===== config.mk =====
export PLATFORM = ihp-sg13g2
export DESIGN_NAME = fwd_scoreboard_unit
export DESIGN_NICKNAME = d
export VERILOG_FILES = /design/src/rtl/fwd_scoreboard_unit.sv
export SDC_FILE = /design/constraint.sdc
export NUM_CORES = 1
export LEC_CHECK = 0
export BUFFER_PORTS_ARGS = -buffer_cell sg13g2_buf_1
export CAP_MARGIN = 25
export CORE_MARGIN = 18
export CORE_UTILIZATION = 41
export CTS_CLUSTER_DIAMETER = 30
export DETAILED_ROUTE_END_ITERATION = 8
export PLACE_DENSITY = 0.84
export SETUP_SLACK_MARGIN = 0.2
export SYNTH_ARGS = -nofsm -noshare
export SYNTH_HDL_FRONTEND = slang
export SYNTH_SLANG_ARGS = --single-unit

===== constraint.sdc =====
create_clock -name clk -period 1.29 [get_ports clk]
set_clock_uncertainty 0.2 [all_clocks]
set_input_delay 0.0645 -clock clk [delete_from_list [all_inputs] [get_ports clk]]
set_output_delay 0.0645 -clock clk [all_outputs]
set_load 0.01 [all_outputs]

===== src/rtl/fwd_scoreboard_unit.sv =====
// Operand forwarding with an internal producer tag pipeline and load-use stall; zero-latency forward path.
// Optional FWD_STATS_EN adds saturating forward/stall cycle counters.
module fwd_scoreboard_unit #(
  parameter int DATA_W   = 16,
  parameter int ADDR_W   = 3,
  parameter int NUM_SRC  = 2,
  parameter int DEPTH    = 2,
  parameter int LOAD_LAT = 1,
  localparam int IDX_W   = $clog2(DEPTH + 1)
) (
  input  logic                        clk,
  input  logic                        rst_n,
  input  logic                        ex_valid,
  input  logic                        ex_flush,
  input  logic [NUM_SRC*ADDR_W-1:0]   ex_src_addr,
  input  logic [NUM_SRC-1:0]          ex_src_used,
  input  logic [NUM_SRC*DATA_W-1:0]   ex_read_data,
  input  logic [ADDR_W-1:0]           ex_dst_addr,
  input  logic                        ex_wb,
  input  logic                        ex_is_load,
  input  logic [DEPTH*DATA_W-1:0]     stage_data,
  output logic [NUM_SRC*DATA_W-1:0]   ex_operand,
  output logic [NUM_SRC*2-1:0]        fwd_sel,
  output logic [NUM_SRC*IDX_W-1:0]    fwd_idx,
  output logic                        stall
`ifdef FWD_STATS_EN
  ,
  output logic [15:0]                 fwd_count,
  output logic [15:0]                 stall_count
`endif
);

  typedef struct packed {
    logic              vld;
    logic [ADDR_W-1:0] dst;
    logic              wb;
    logic              ld;
  } tag_t;

  typedef enum logic {RUN, HOLD} state_t;

  tag_t               tag_q [DEPTH];
  logic               live;
  logic [NUM_SRC-1:0] fwd_hit;
  logic [NUM_SRC-1:0] lu_hit;
  logic [DATA_W-1:0]  win_dat [NUM_SRC];
  logic [1:0]         win_sel [NUM_SRC];
  logic [IDX_W-1:0]   win_idx [NUM_SRC];

  state_t             state_q, state_d;
  logic [IDX_W-1:0]   hold_q, hold_d;
  logic               in_hold;

  assign live = ex_valid & ~ex_flush;

  // Scan oldest to youngest so the lowest matching index is the one that sticks.
  always_comb begin
    for (int i = 0; i < NUM_SRC; i++) begin
      fwd_hit[i] = 1'b0;
      lu_hit[i]  = 1'b0;
      win_dat[i] = '0;
      win_sel[i] = 2'b11;
      win_idx[i] = IDX_W'(DEPTH);
      for (int k = DEPTH - 1; k >= 0; k--) begin
        if (live && ex_src_used[i] && tag_q[k].vld && tag_q[k].wb &&
            tag_q[k].dst == ex_src_addr[i*ADDR_W +: ADDR_W]) begin
          fwd_hit[i] = 1'b1;
          lu_hit[i]  = tag_q[k].ld && (k < LOAD_LAT);
          win_dat[i] = stage_data[k*DATA_W +: DATA_W];
          win_sel[i] = (k == 0) ? 2'b00 : (k == 1) ? 2'b01 : 2'b10;
          win_idx[i] = IDX_W'(k);
        end
      end
    end
  end

  always_comb begin
    ex_operand = ex_read_data;
    fwd_sel    = '1;
    fwd_idx    = '0;
    for (int i = 0; i < NUM_SRC; i++) begin
      if (fwd_hit[i]) ex_operand[i*DATA_W +: DATA_W] = win_dat[i];
      fwd_sel[i*2 +: 2]         = win_sel[i];
      fwd_idx[i*IDX_W +: IDX_W] = win_idx[i];
    end
  end

  assign stall = |lu_hit;

  // A stalled consumer leaves a bubble behind so the load advances one index per cycle.
  always_ff @(posedge clk or negedge rst_n) begin
    if (!rst_n) begin
      for (int k = 0; k < DEPTH; k++) tag_q[k] <= '0;
    end else begin
      for (int k = DEPTH - 1; k > 0; k--) tag_q[k] <= tag_q[k-1];
      tag_q[0] <= stall ? tag_t'('0) : tag_t'{live, ex_dst_addr, ex_wb, ex_is_load};
    end
  end

  always_ff @(posedge clk or negedge rst_n) begin
    if (!rst_n) begin
      state_q <= RUN;
      hold_q  <= '0;
    end else begin
      state_q <= state_d;
      hold_q  <= hold_d;
    end
  end

  always_comb begin
    state_d = state_q;
    hold_d  = hold_q;
    case (state_q)
      RUN: if (stall) begin
        state_d = HOLD;
        hold_d  = IDX_W'(1);
      end
      HOLD: if (stall) begin
        hold_d = hold_q + 1'b1;
      end else begin
        state_d = RUN;
        hold_d  = '0;
      end
      default: begin
        state_d = RUN;
        hold_d  = '0;
      end
    endcase
  end

  always_comb begin
    in_hold = (state_q == HOLD);
  end

  // hold_q counts stall cycles already taken; one more beyond LOAD_LAT means the bubble failed.
  assert property (@(posedge clk) disable iff (!rst_n)
    !(stall && in_hold && hold_q >= IDX_W'(LOAD_LAT)));

`ifdef FWD_STATS_EN
  always_ff @(posedge clk or negedge rst_n) begin
    if (!rst_n) begin
      fwd_count   <= '0;
      stall_count <= '0;
    end else begin
      if (|fwd_hit && fwd_count != 16'hFFFF)  fwd_count   <= fwd_count + 16'd1;
      if (stall && stall_count != 16'hFFFF)   stall_count <= stall_count + 16'd1;
    end
  end
`endif

endmodule


==> reports/qor_table.md, run 1 <==
| Parameter | Reported |
|---|---|
| Run status | complete, but fails checks |
| Violated checks | negative setup slack |
| Initial DRT Pass Iterations | 4 |
| Area of the mapped netlist | 0.00224 mm² |
| Root Buffer | sg13g2_buf_4 |
| Yosys warning total | 1 |
| Arrival time of data at the critical path endpoint | 1280 ps |
| Number of antenna violations at the first check in global routing | 0 |
| Drt drc | 0 |
| Kind of critical path | reg2out |
| Most area-hungry cell type in the Yosys netlist | sg13g2_mux2_1 |
| Cell area power density | 227 mW/mm² |
| Cells along the critical path | xnor2_1, nand4_1, buf_1, buf_1, a21oi_2, inv_4, buf_8, a22oi_1, buf_2 |
| Headroom to the max-slew limit | 90.8% |
| Clock Sink Count | 11 |
| DRT Wirelength | 8670 µm |
| First-pass GRT wire length | 12,500 µm |
| Startpoint of the worst hold path | tag_q[7] |
| Vias in the first global route | 1,704 |
| Final antenna diode count | 0 |
| Sequential share of the synthesized area | 24.1% |
| Number of violations reported at the end of detailed-routing iteration 0 | 99 |
| R2R Path Start | tag_q[10] |
| Unrepaired setup endpoints after global routing | true |
| Leakage Power | 121 nW |
| Max-slew violation count | 0 |
| Worst Path Max Fanout | 6 |
| Final Power | 0.886 mW |
| Routability congestion estimate | 0.627 |
| Post-route design area | 0.00391 mm² |
| Flip-flop and latch count after synthesis | 11 |
| Number of core rows | 19 |
| Final worst slack | -251 ps |
| Clock transition at the registers of the reported paths | 40 ps |
| Clock tree from TritonCTS | built |
| Area share of the largest cell type after synthesis | 26.0% |
| Post-layout minimum cycle time | 1540 ps |
| Most area-consuming cells after synthesis | sg13g2_mux2_1, sg13g2_dfrbpq_1, sg13g2_xnor2_1 |
| Latest clock arrival within the worst-skew pair | 170 ps |
| Top register by number of flip-flops | tag_q |
| Total grt overflow | 0 |
| Number of ports placed on the die boundary | 122 |
| Launching element type of the critical path | flip-flop |
| Cell at the slowest stage of the critical path | sg13g2_dfrbpq_2 |
| Max FFs per register | 11 |
| Height of the die | 110 µm |
| Max-Cap Viols | 0 |
| Number of nets still failing antenna checks after routing | 0 |
| Maximum level of the CTS H-tree | 1 |
| Maximum clock path buffer count | 2 |
| Number of standard cells after synthesis | 159 |
| Primary FF master, synth | sg13g2_dfrbpq_1 |
| Total count of hold-check failures in the final report | 0 |
| Source of the critical timing path | tag_q[4] |
| Fraction of final layout cells sized beyond drive strength 1 | 25.4% |
| Syn nets | 240 |
| Hold Crit Class | reg2reg |
| Initial Utilization | 42.4% |
| Buffers on Ports | 121 |
| Leading cell type in the layout, fill and taps excluded | sg13g2_buf_1 |
| Core Box Area | 0.00527 mm² |
| Largest registers in the final layout | tag_q (11) |
| Number of setup violations in the final report | 47 |
| Post-DP Area | 0.00329 mm² |
| Die footprint | 0.0121 mm² |
| Worst-margin pin slew | 231 ps |
| Maximum clock rate | 0.649 GHz |
| Number of clock buffers inserted by TritonCTS | 3 |
| Post-synth cell types | 23 |
| Vias per Instance | 5.47 |
| DR WL/cell | 27.2 µm |
| Period utilisation layout | 119% |
| Detailed placer's ending HPWL | 6780 µm |
| Filler-free cell count of the finished design | 319 |
| Max stage delay on crit path | 200 ps |
| Most repeated library cell on the critical path | sg13g2_buf_1 |
| Total GRT Usage | 9.27% |
| Mean post-synth cell area | 14.1 µm² |
| Endpoint required time on the critical path | 1030 ps |
| Highest-count cells in the layout ignoring fill and taps | sg13g2_buf_1, sg13g2_buf_2, sg13g2_mux2_1 |
| Max-fanout violation count | 0 |
| Net count of the finished layout | 401 |
| Inst Count DP | 296 |
| Area growth from synthesis to layout | 74.9% |
| Horizontal extent of the die | 110 µm |
| Vias after detailed routing | 1,746 |
| Number of tap instances | 0 |
| Endpoint type of the worst setup path | output pin |
| Largest net degree at the start of global routing | 9 |
| Worst voltage drop across the vdd grid | 3.01 mV |
## repair_timing
item | in CTS | in global routing
hold buffers | 7 | 0
gates resized for setup | 65 | 10
hold endpoints to repair | 9 | 0
setup buffers | 8 | 4
pin swaps | 13 | 13
setup endpoints to repair | 47 | 47
## per-layer routing
metal   track usage (%)  wire [µm]  share of wire, %
Metal2             25.0       4750                55
Metal5                0          0                 0
Metal3             13.6       3630                42
Metal4                0        292               3.4
## worst paths after layout
check | to | slack, ps | depth (start not counted)
min | tag_q[1] | 8 | 0
max in group asynchronous | tag_q[3] | 300 | 3
max reg2reg | tag_q[7] | -170 | 8
min in group asynchronous | tag_q[2] | 290 | 2
max | ex_operand[12] | -250 | 9
min reg2reg | tag_q[1] | 8 | 0
## worst max-delay path, delay by kind of cell (launching register included)
kind	cells	cell delay [ps]
xor+xnor	1	100
buf+inv	5	450
simple gates	1	170
flops	1	200
compound gates	2	190
## synth_stat cells, types with 3 or more instances
library cell     instances
sg13g2_mux2_1           32
sg13g2_inv_1            19
sg13g2_or2_1            17
sg13g2_a22oi_1          16
sg13g2_o21ai_1          16
sg13g2_xnor2_1          12
sg13g2_dfrbpq_1         11
sg13g2_and2_1           10
sg13g2_buf_1             5
sg13g2_buf_2             4
sg13g2_buf_4             3
sg13g2_nand4_1           3
## report_power, final
part	switching [mW]	internal (mW)	total, mW
Clock	0.0712	0.0877	0.159
Combinational	0.111	0.139	0.251
Sequential	0.00582	0.471	0.477
Total	0.188	0.698	0.886
## layout make-up
cell class / count / area (µm²)
Clock buffer: 3 / 43.5
Clock inverter: 1 / 5.44
Fill cell: 239 / 1360
Inverter: 19 / 111
Multi-Input combinational cell: 116 / 1470
Sequential cell: 11 / 546
Timing Repair Buffer: 169 / 1740
## logic make-up (layout without fill, tap and decap cells)
family	count (synthesis)	in the layout	synth area share [%]
multiplexers	32	32	26.0
AND/OR/NAND/NOR	38	38	16.1
XOR/XNOR	12	12	7.79
buffers and inverters	32	192	10.9
AO/OA/AOI/OAI	34	34	15.2
flip-flops	11	11	24.1
## metrics by stage
step	setup WS, ps	utilization, %	TNS, ps	hold WS, ps
finish	-251	74.2	-8840	7.63
detailed placement	-64.8	62.3	-1270	-2.58
global placement	-36.8	62.3	-317	-6.43
CTS	-200	71.2	-6980	8.84
floorplan	75.4	-	0	-44.2
global route	-333	74.2	-12340	7.74
No activity file was read; power rests on OpenSTA's default activity.
==> inputs of run 2 (changes only) <==
==> constraint.sdc (replaced) <==
create_clock -name clk -period 1.29 [get_ports clk]
set_clock_uncertainty 0.2 [all_clocks]
set_input_delay 0.1935 -clock clk [delete_from_list [all_inputs] [get_ports clk]]
set_output_delay 0.1935 -clock clk [all_outputs]
set_load 0.01 [all_outputs]
==> run 2 against run 1 <==
Against the previous run: the run still ends with negative setup slack unresolved; critical path type unchanged; largest cell class unchanged; critical endpoint is now ex_operand[8]; first-iteration DRC count up 45%; global-route usage down 0.077 points; non-clock buffer count up 7; highest routed layer unchanged.
==> reports/qor_table.md, run 2 (synthesis results as in run 1) <==
| Parameter | Reported | vs previous |
|---|---|---|
| Run status | complete, but fails checks |  |
| Violated checks | negative setup slack |  |
| Number of violations reported at the end of detailed-routing iteration 0 | 144 | +45% |
| Post-layout minimum cycle time | 1650 ps | +113 ps |
| Clock tree from TritonCTS | built |  |
| Latest clock arrival within the worst-skew pair | 170 ps | about the same |
| Area growth from synthesis to layout | 75.8% |  |
| Core Box Area | 0.00527 mm² | unchanged |
| Leading cell type in the layout, fill and taps excluded | sg13g2_buf_1 |  |
| Arrival time of data at the critical path endpoint | 1260 ps | -20 ps |
| Total grt overflow | 0 | unchanged |
| Buffers on Ports | 121 | unchanged |
| Highest-count cells in the layout ignoring fill and taps | sg13g2_buf_1, sg13g2_buf_2, sg13g2_mux2_1 |  |
| Max-fanout violation count | 0 | unchanged |
| Final-layout fill cell count | 223 | -6.7% |
| Clock Sink Count | 11 | unchanged |
| Net count of the finished layout | 408 | +1.7% |
| Number of tap instances | 0 | unchanged |
| Endpoint type of the worst setup path | output pin |  |
| Endpoint required time on the critical path | 900 ps | -130 ps |
| Largest net degree at the start of global routing | 9 | unchanged |
| R2R Path Start | tag_q[10] |  |
| FF-to-FF path depth | 8 | unchanged |
| Fraction of final layout cells sized beyond drive strength 1 | 23.6% | -1.8 points |
| Worst reg-to-reg setup slack | -70 ps | +100 ps |
| DR WL/cell | 25.9 µm | -4.7% |
| Post-DP Area | 0.00341 mm² | +3.8% |
| Vias per Instance | 5.17 | -5.5% |
| Top register by number of flip-flops | tag_q |  |
| DRT Wirelength | 8440 µm | -2.7% |
| Final worst slack | -363 ps | -113 ps |
| Vias in the first global route | 1,712 | +0.47% |
| Final antenna diode count | 0 | unchanged |
| Maximum clock rate | 0.605 GHz | -6.8% |
| Die footprint | 0.0121 mm² | unchanged |
| Launching element type of the critical path | flip-flop |  |
| Initial Utilization | 42.4% | unchanged |
| Height of the die | 110 µm | unchanged |
| Worst slack at placement | -291 ps | -226 ps |
| Max-slew violation count | 0 | unchanged |
| Kind of critical path | reg2out |  |
| Worst hold path depth | 0 | unchanged |
| Worst-margin pin slew | 205 ps | -25.5 ps |
| Number of ports placed on the die boundary | 122 | unchanged |
| Vias after detailed routing | 1,686 | -3.4% |
| Headroom to the max-slew limit | 91.8% | +1.0 points |
| Number of setup violations in the final report | 47 | unchanged |
| Post-route core utilization | 74.6% | +0.38 points |
| Maximum level of the CTS H-tree | 1 | unchanged |
| Total GRT Usage | 9.20% | -0.077 points |
| Max-Cap Viols | 0 | unchanged |
| Cell area power density | 224 mW/mm² | -1.0% |
| Period utilisation layout | 128% | +8.7 points |
| Clock transition at the registers of the reported paths | 40 ps | about the same |
| Unrepaired setup endpoints after global routing | true |  |
| Endpoint with the worst hold slack | tag_q[5] |  |
| Worst voltage drop across the vdd grid | 2.57 mV | -15% |
| Hold WS | 10.7 ps | +3.06 ps |
| Cell at the slowest stage of the critical path | sg13g2_dfrbpq_2 |  |
| Number of clock buffers inserted by TritonCTS | 3 | unchanged |
| Worst Path Max Fanout | 6 | unchanged |
| Drt drc | 0 | unchanged |
| Multi-input gate area in the final layout | 0.00147 mm² | +0.37% |
| Root Buffer | sg13g2_buf_4 |  |
| Post-route design area | 0.00393 mm² | +0.51% |
| Leakage Power | 124 nW | +2.0% |
| Number of nets still failing antenna checks after routing | 0 | unchanged |
| Hold Crit Class | reg2reg |  |
| Number of antenna violations at the first check in global routing | 0 | unchanged |
| Initial DRT Pass Iterations | 4 | unchanged |
| First-pass GRT wire length | 12,300 µm | -1.6% |
| Cells along the critical path | xnor2_1, nand4_1, buf_1, buf_1, a21oi_2, inv_4, buf_1, a22oi_1, buf_2 |  |
| Horizontal extent of the die | 110 µm | unchanged |
| Number of core rows | 19 | unchanged |
| Max FFs per register | 11 | unchanged |
| Maximum clock path buffer count | 2 | unchanged |
| Reg2reg end | tag_q[11] |  |
| Detailed placer's ending HPWL | 6920 µm | +2.0% |
| Most repeated library cell on the critical path | sg13g2_buf_1 |  |
| Routability congestion estimate | 0.606 | -3.4% |
| Startpoint of the worst hold path | tag_q[11] |  |
| Max stage delay on crit path | 200 ps | about the same |
| Total count of hold-check failures in the final report | 0 | unchanged |
| Largest registers in the final layout | tag_q (11) |  |
| Area of all sequential standard cells | 546 µm² | unchanged |
run 2: cell types whose count changed in the layout (fill, tap and decap cells not counted):
cell	previous run	this run
sg13g2_buf_1	94	108
sg13g2_buf_2	44	39
sg13g2_nand2b_1	1	0
sg13g2_buf_8	15	14
sg13g2_dlygate4sd3_1	7	5
sg13g2_nand2b_2	0	1
sg13g2_buf_4	10	11
run 2: what timing repair did:
action,in CTS,in global routing
hold endpoints to repair,5,0
hold buffers,5,0
endpoints found under the setup margin,47,47
resized for setup,39,28
pin swaps,10,11
setup buffers,5,6
run 2: cell type report:
class | count | area share (%)
multi-input combinational | 116 | 37.4
clock buffer | 3 | 1.11
sequential | 11 | 13.9
inverter | 19 | 2.81
clock inverter | 1 | 0.138
timing repair buffer | 176 | 44.6
run 2: report_power, final:
| group | switching [mW] | internal [mW] |
|---|---|---|
| clock | 0.0704 | 0.0877 |
| combinational | 0.109 | 0.137 |
| sequential | 0.00635 | 0.471 |
| total | 0.185 | 0.696 |
run 2: per-layer routing:
metal | vias to the layer above | global-route usage [%] | routed length (µm)
Metal1 | 887 | - | -
Metal2 | 744 | 25.1 | 4720
Metal3 | 55 | 13.3 | 3470
Metal4 | 0 | 0.0401 | 250
Metal5 | - | 0 | 0
run 2: how the worst max path moves through the flow:
stage,start,endpoint,slack (ps),cells after the start
6_report,tag_q[4],ex_operand[8],-360,9
3_3_place_gp,ex_src_addr[5],ex_operand[26],-240,9
5_1_grt,tag_q[4],ex_operand[8],-450,9
3_5_place_dp,ex_src_addr[3],ex_operand[21],-290,9
4_1_cts,tag_q[2],ex_operand[21],-360,8
2_1_floorplan,ex_valid,ex_operand[17],-90,7
run 2: stage by stage:
step / std cells / setup TNS [ps] / power [mW]
after floorplan: 159 / -808 / 0.576
after global placement: 306 / -7940 / 0.684
after detailed placement: 306 / -9340 / 0.695
after CTS: 320 / -12550 / 0.876
after global routing: 326 / -16450 / 0.921
final: 326 / -12840 / 0.882
run 2: critical path, delay by kind of cell (launching register included):
| kind | cells | cell delay [ps] |
|---|---|---|
| flops | 1 | 200 |
| compound gates | 2 | 200 |
| buf+inv | 5 | 460 |
| xor+xnor | 1 | 100 |
| simple gates | 1 | 130 |
==> inputs of run 3 (changes only) <==
==> config.mk (replaced) <==
export PLATFORM = ihp-sg13g2
export DESIGN_NAME = fwd_scoreboard_unit
export DESIGN_NICKNAME = d
export VERILOG_FILES = /design/src/rtl/fwd_scoreboard_unit.sv
export SDC_FILE = /design/constraint.sdc
export NUM_CORES = 1
export LEC_CHECK = 0
export CAP_MARGIN = 25
export CORE_MARGIN = 20
export CORE_UTILIZATION = 28
export CTS_CLUSTER_DIAMETER = 30
export DETAILED_ROUTE_END_ITERATION = 8
export DONT_BUFFER_PORTS = 1
export PLACE_DENSITY = 0.43
export SETUP_SLACK_MARGIN = 0.2
export SYNTH_ARGS = -nofsm -noshare
export SYNTH_HDL_FRONTEND = slang
export SYNTH_SLANG_ARGS = --single-unit
==> run 3 against run 2 <==
Against the previous run: cell count is 38% lower; total power is 12% lower; combinational power is 42% lower; sequential power hardly changed; critical path depth is 3 lower; global-route usage is 3.6 points lower; sequential cell count stayed put; the flow still finishes with violations (negative setup slack); largest power group unchanged; critical endpoint is now ex_operand[16]; design area is 24% lower; maximum frequency is 3.2% higher; routed wire length is 11% lower; die area is 39% higher.
==> reports/qor_table.md, run 3 (synthesis results as in run 1) <==
| Parameter | Reported | vs previous |
|---|---|---|
| Number of nets still failing antenna checks after routing | 0 | unchanged |
| Worst Path Max Fanout | 8 | +2 |
| Number of core rows | 22 | +3 |
| Endpoint type of the worst setup path | output pin |  |
| Clock tree from TritonCTS | built |  |
| Largest net degree at the start of global routing | 12 | +3 |
| Area growth from synthesis to layout | 33.1% |  |
| Final worst slack | -312 ps | +51.0 ps |
| Post-layout minimum cycle time | 1600 ps | -51.0 ps |
| Max-Cap Viols | 0 | unchanged |
| Buffers on Ports | 0 | -100% |
| Net switching power figure | 0.144 mW | -22% |
| Period utilisation layout | 124% | -4.0 points |
| First-pass GRT wire length | 9960 µm | -19% |
| Core Box Area | 0.00738 mm² | +40% |
| DR WL/cell | 37.2 µm | +44% |
| Number of antenna violations at the first check in global routing | 0 | unchanged |
| Largest registers in the final layout | tag_q (11) |  |
| Number of violations reported at the end of detailed-routing iteration 0 | 48 | -67% |
| Cell area power density | 262 mW/mm² | +17% |
| R2R Path Start | tag_q[10] |  |
| Maximum clock rate | 0.624 GHz | +3.2% |
| Initial Utilization | 30.3% | -12 points |
| Post-route core utilization | 40.3% | -34 points |
| Pint | 0.634 mW | -8.9% |
| Switching portion of total power | 18.5% | -2.5 points |
| Maximum clock path buffer count | 2 | unchanged |
| Post-DP Area | 0.00242 mm² | -29% |
| Drt drc | 0 | unchanged |
| Inst Count DP | 176 | -42% |
| Horizontal extent of the die | 129 µm | +18% |
| Number of ports placed on the die boundary | 122 | unchanged |
| Initial DRT Pass Iterations | 4 | unchanged |
| Violated checks | negative setup slack |  |
| Leakage Power | 296 nW | +140% |
| Max-slew violation count | 0 | unchanged |
| Vias per Instance | 6.06 | +17% |
| Arrival time of data at the critical path endpoint | 1210 ps | -50 ps |
| Total count of hold-check failures in the final report | 0 | unchanged |
| Die footprint | 0.0167 mm² | +39% |
| Clock transition at the registers of the reported paths | 40 ps | about the same |
| Number of clock buffers inserted by TritonCTS | 3 | unchanged |
| Endpoint required time on the critical path | 900 ps | about the same |
| Detailed placer's ending HPWL | 6550 µm | -5.4% |
| Highest-count cells in the layout ignoring fill and taps | sg13g2_mux2_1, sg13g2_buf_1, sg13g2_inv_1 |  |
| Net count of the finished layout | 284 | -30% |
| DRT Wirelength | 7520 µm | -11% |
| Latest clock arrival within the worst-skew pair | 170 ps | about the same |
| Unrepaired setup endpoints after global routing | true |  |
| Hold WS | 4.58 ps | -6.11 ps |
| Leading cell type in the layout, fill and taps excluded | sg13g2_mux2_1 |  |
| Worst-margin pin slew | 219 ps | +14.1 ps |
| Hold Crit Class | reg2reg |  |
| Clock Sink Count | 11 | unchanged |
| Max FFs per register | 11 | unchanged |
| Filler-free cell count of the finished design | 202 | -38% |
| Source of the critical timing path | tag_q[10] |  |
| Fraction of final layout cells sized beyond drive strength 1 | 19.8% | -3.8 points |
| Startpoint of the worst hold path | tag_q[11] |  |
| Clock network fraction of total power | 20.5% | +2.6 points |
| Final Power | 0.779 mW | -12% |
| Post-route design area | 0.00298 mm² | -24% |
| Total GRT Usage | 5.60% | -3.6 points |
| Worst voltage drop across the vdd grid | 4.40 mV | +71% |
| Worst slack at placement | -179 ps | +112 ps |
| Final antenna diode count | 0 | unchanged |
| Sum Neg Setup Slack | -13,060 ps | -222 ps |
| Run status | complete, but fails checks |  |
| Height of the die | 129 µm | +18% |
| Headroom to the max-slew limit | 91.3% | -0.56 points |
| Launching element type of the critical path | flip-flop |  |
| Maximum level of the CTS H-tree | 1 | unchanged |
| FF-to-FF path depth | 9 | +1 |
| Combinational group share of total power | 18.3% | -9.6 points |
| Vias after detailed routing | 1,225 | -27% |
| Root Buffer | sg13g2_buf_4 |  |
| Number of tap instances | 0 | unchanged |
| Kind of critical path | reg2out |  |
| Worst hold path depth | 0 | unchanged |
| Number of setup violations in the final report | 47 | unchanged |
| Max-fanout violation count | 0 | unchanged |
| Total grt overflow | 0 | unchanged |
| Routability congestion estimate | 0.519 | -14% |
| Seq pwr share | 61.2% | +7.1 points |
| Top register by number of flip-flops | tag_q |  |
| Vias in the first global route | 1,256 | -27% |
## run 3: cell count changes in the layout (fill, tap and decap cells not counted), sizes merged
cell / change
buf: -125
dlygate4sd3: +1
## run 3: cell type report
type,count,area [µm²]
Sequential cell,11,546
Timing Repair Buffer,52,795
Fill cell,479,4410
Inverter,19,114
Clock buffer,3,43.5
Clock inverter,1,5.44
Multi-Input combinational cell,116,1470
## run 3: critical path, stage by stage, from the launching register on
cell and delay [ps]:
sg13g2_dfrbpq_2 210, sg13g2_xnor2_1 120, sg13g2_nand4_1 130, sg13g2_nand3b_1 200, sg13g2_buf_8 140, sg13g2_buf_16 80, sg13g2_mux2_1 160
## run 3: timing repair
action / in CTS / in global routing
hold buffers: 6 / 0
endpoints found under the setup margin: 47 / 47
resized for setup: 12 / 20
pin swaps: 10 / 24
setup buffers: 5 / 10
hold endpoints to repair: 16 / 0
## run 3: worst paths after layout
| kind | to | slack, ps |
|---|---|---|
| min in group asynchronous | tag_q[8] | 370 |
| max reg2reg | tag_q[6] | -260 |
| max in group asynchronous | tag_q[10] | 230 |
| min | tag_q[5] | 5 |
| max | ex_operand[16] | -310 |
| min reg2reg | tag_q[5] | 5 |
## run 3: routing by layer
layer   global-route usage (%)  up-vias  share of wire, %  wire length [µm]
Metal4                       0        0               1.1                81
Metal1                       -      637                 -                 -
Metal2                    16.2      571                62              4630
Metal3                    7.29       17                37              2810
Metal5                       0        -                 0                 0
## run 3: power by group through the flow
stage          clock network, mW  registers (mW)  logic, mW
6_report                   0.160           0.477      0.142
5_1_grt                    0.180           0.477      0.154
4_1_cts                    0.165           0.476      0.138
3_5_place_dp                   0           0.480      0.121
3_3_place_gp                   0           0.480      0.117
2_1_floorplan                  0           0.479     0.0970
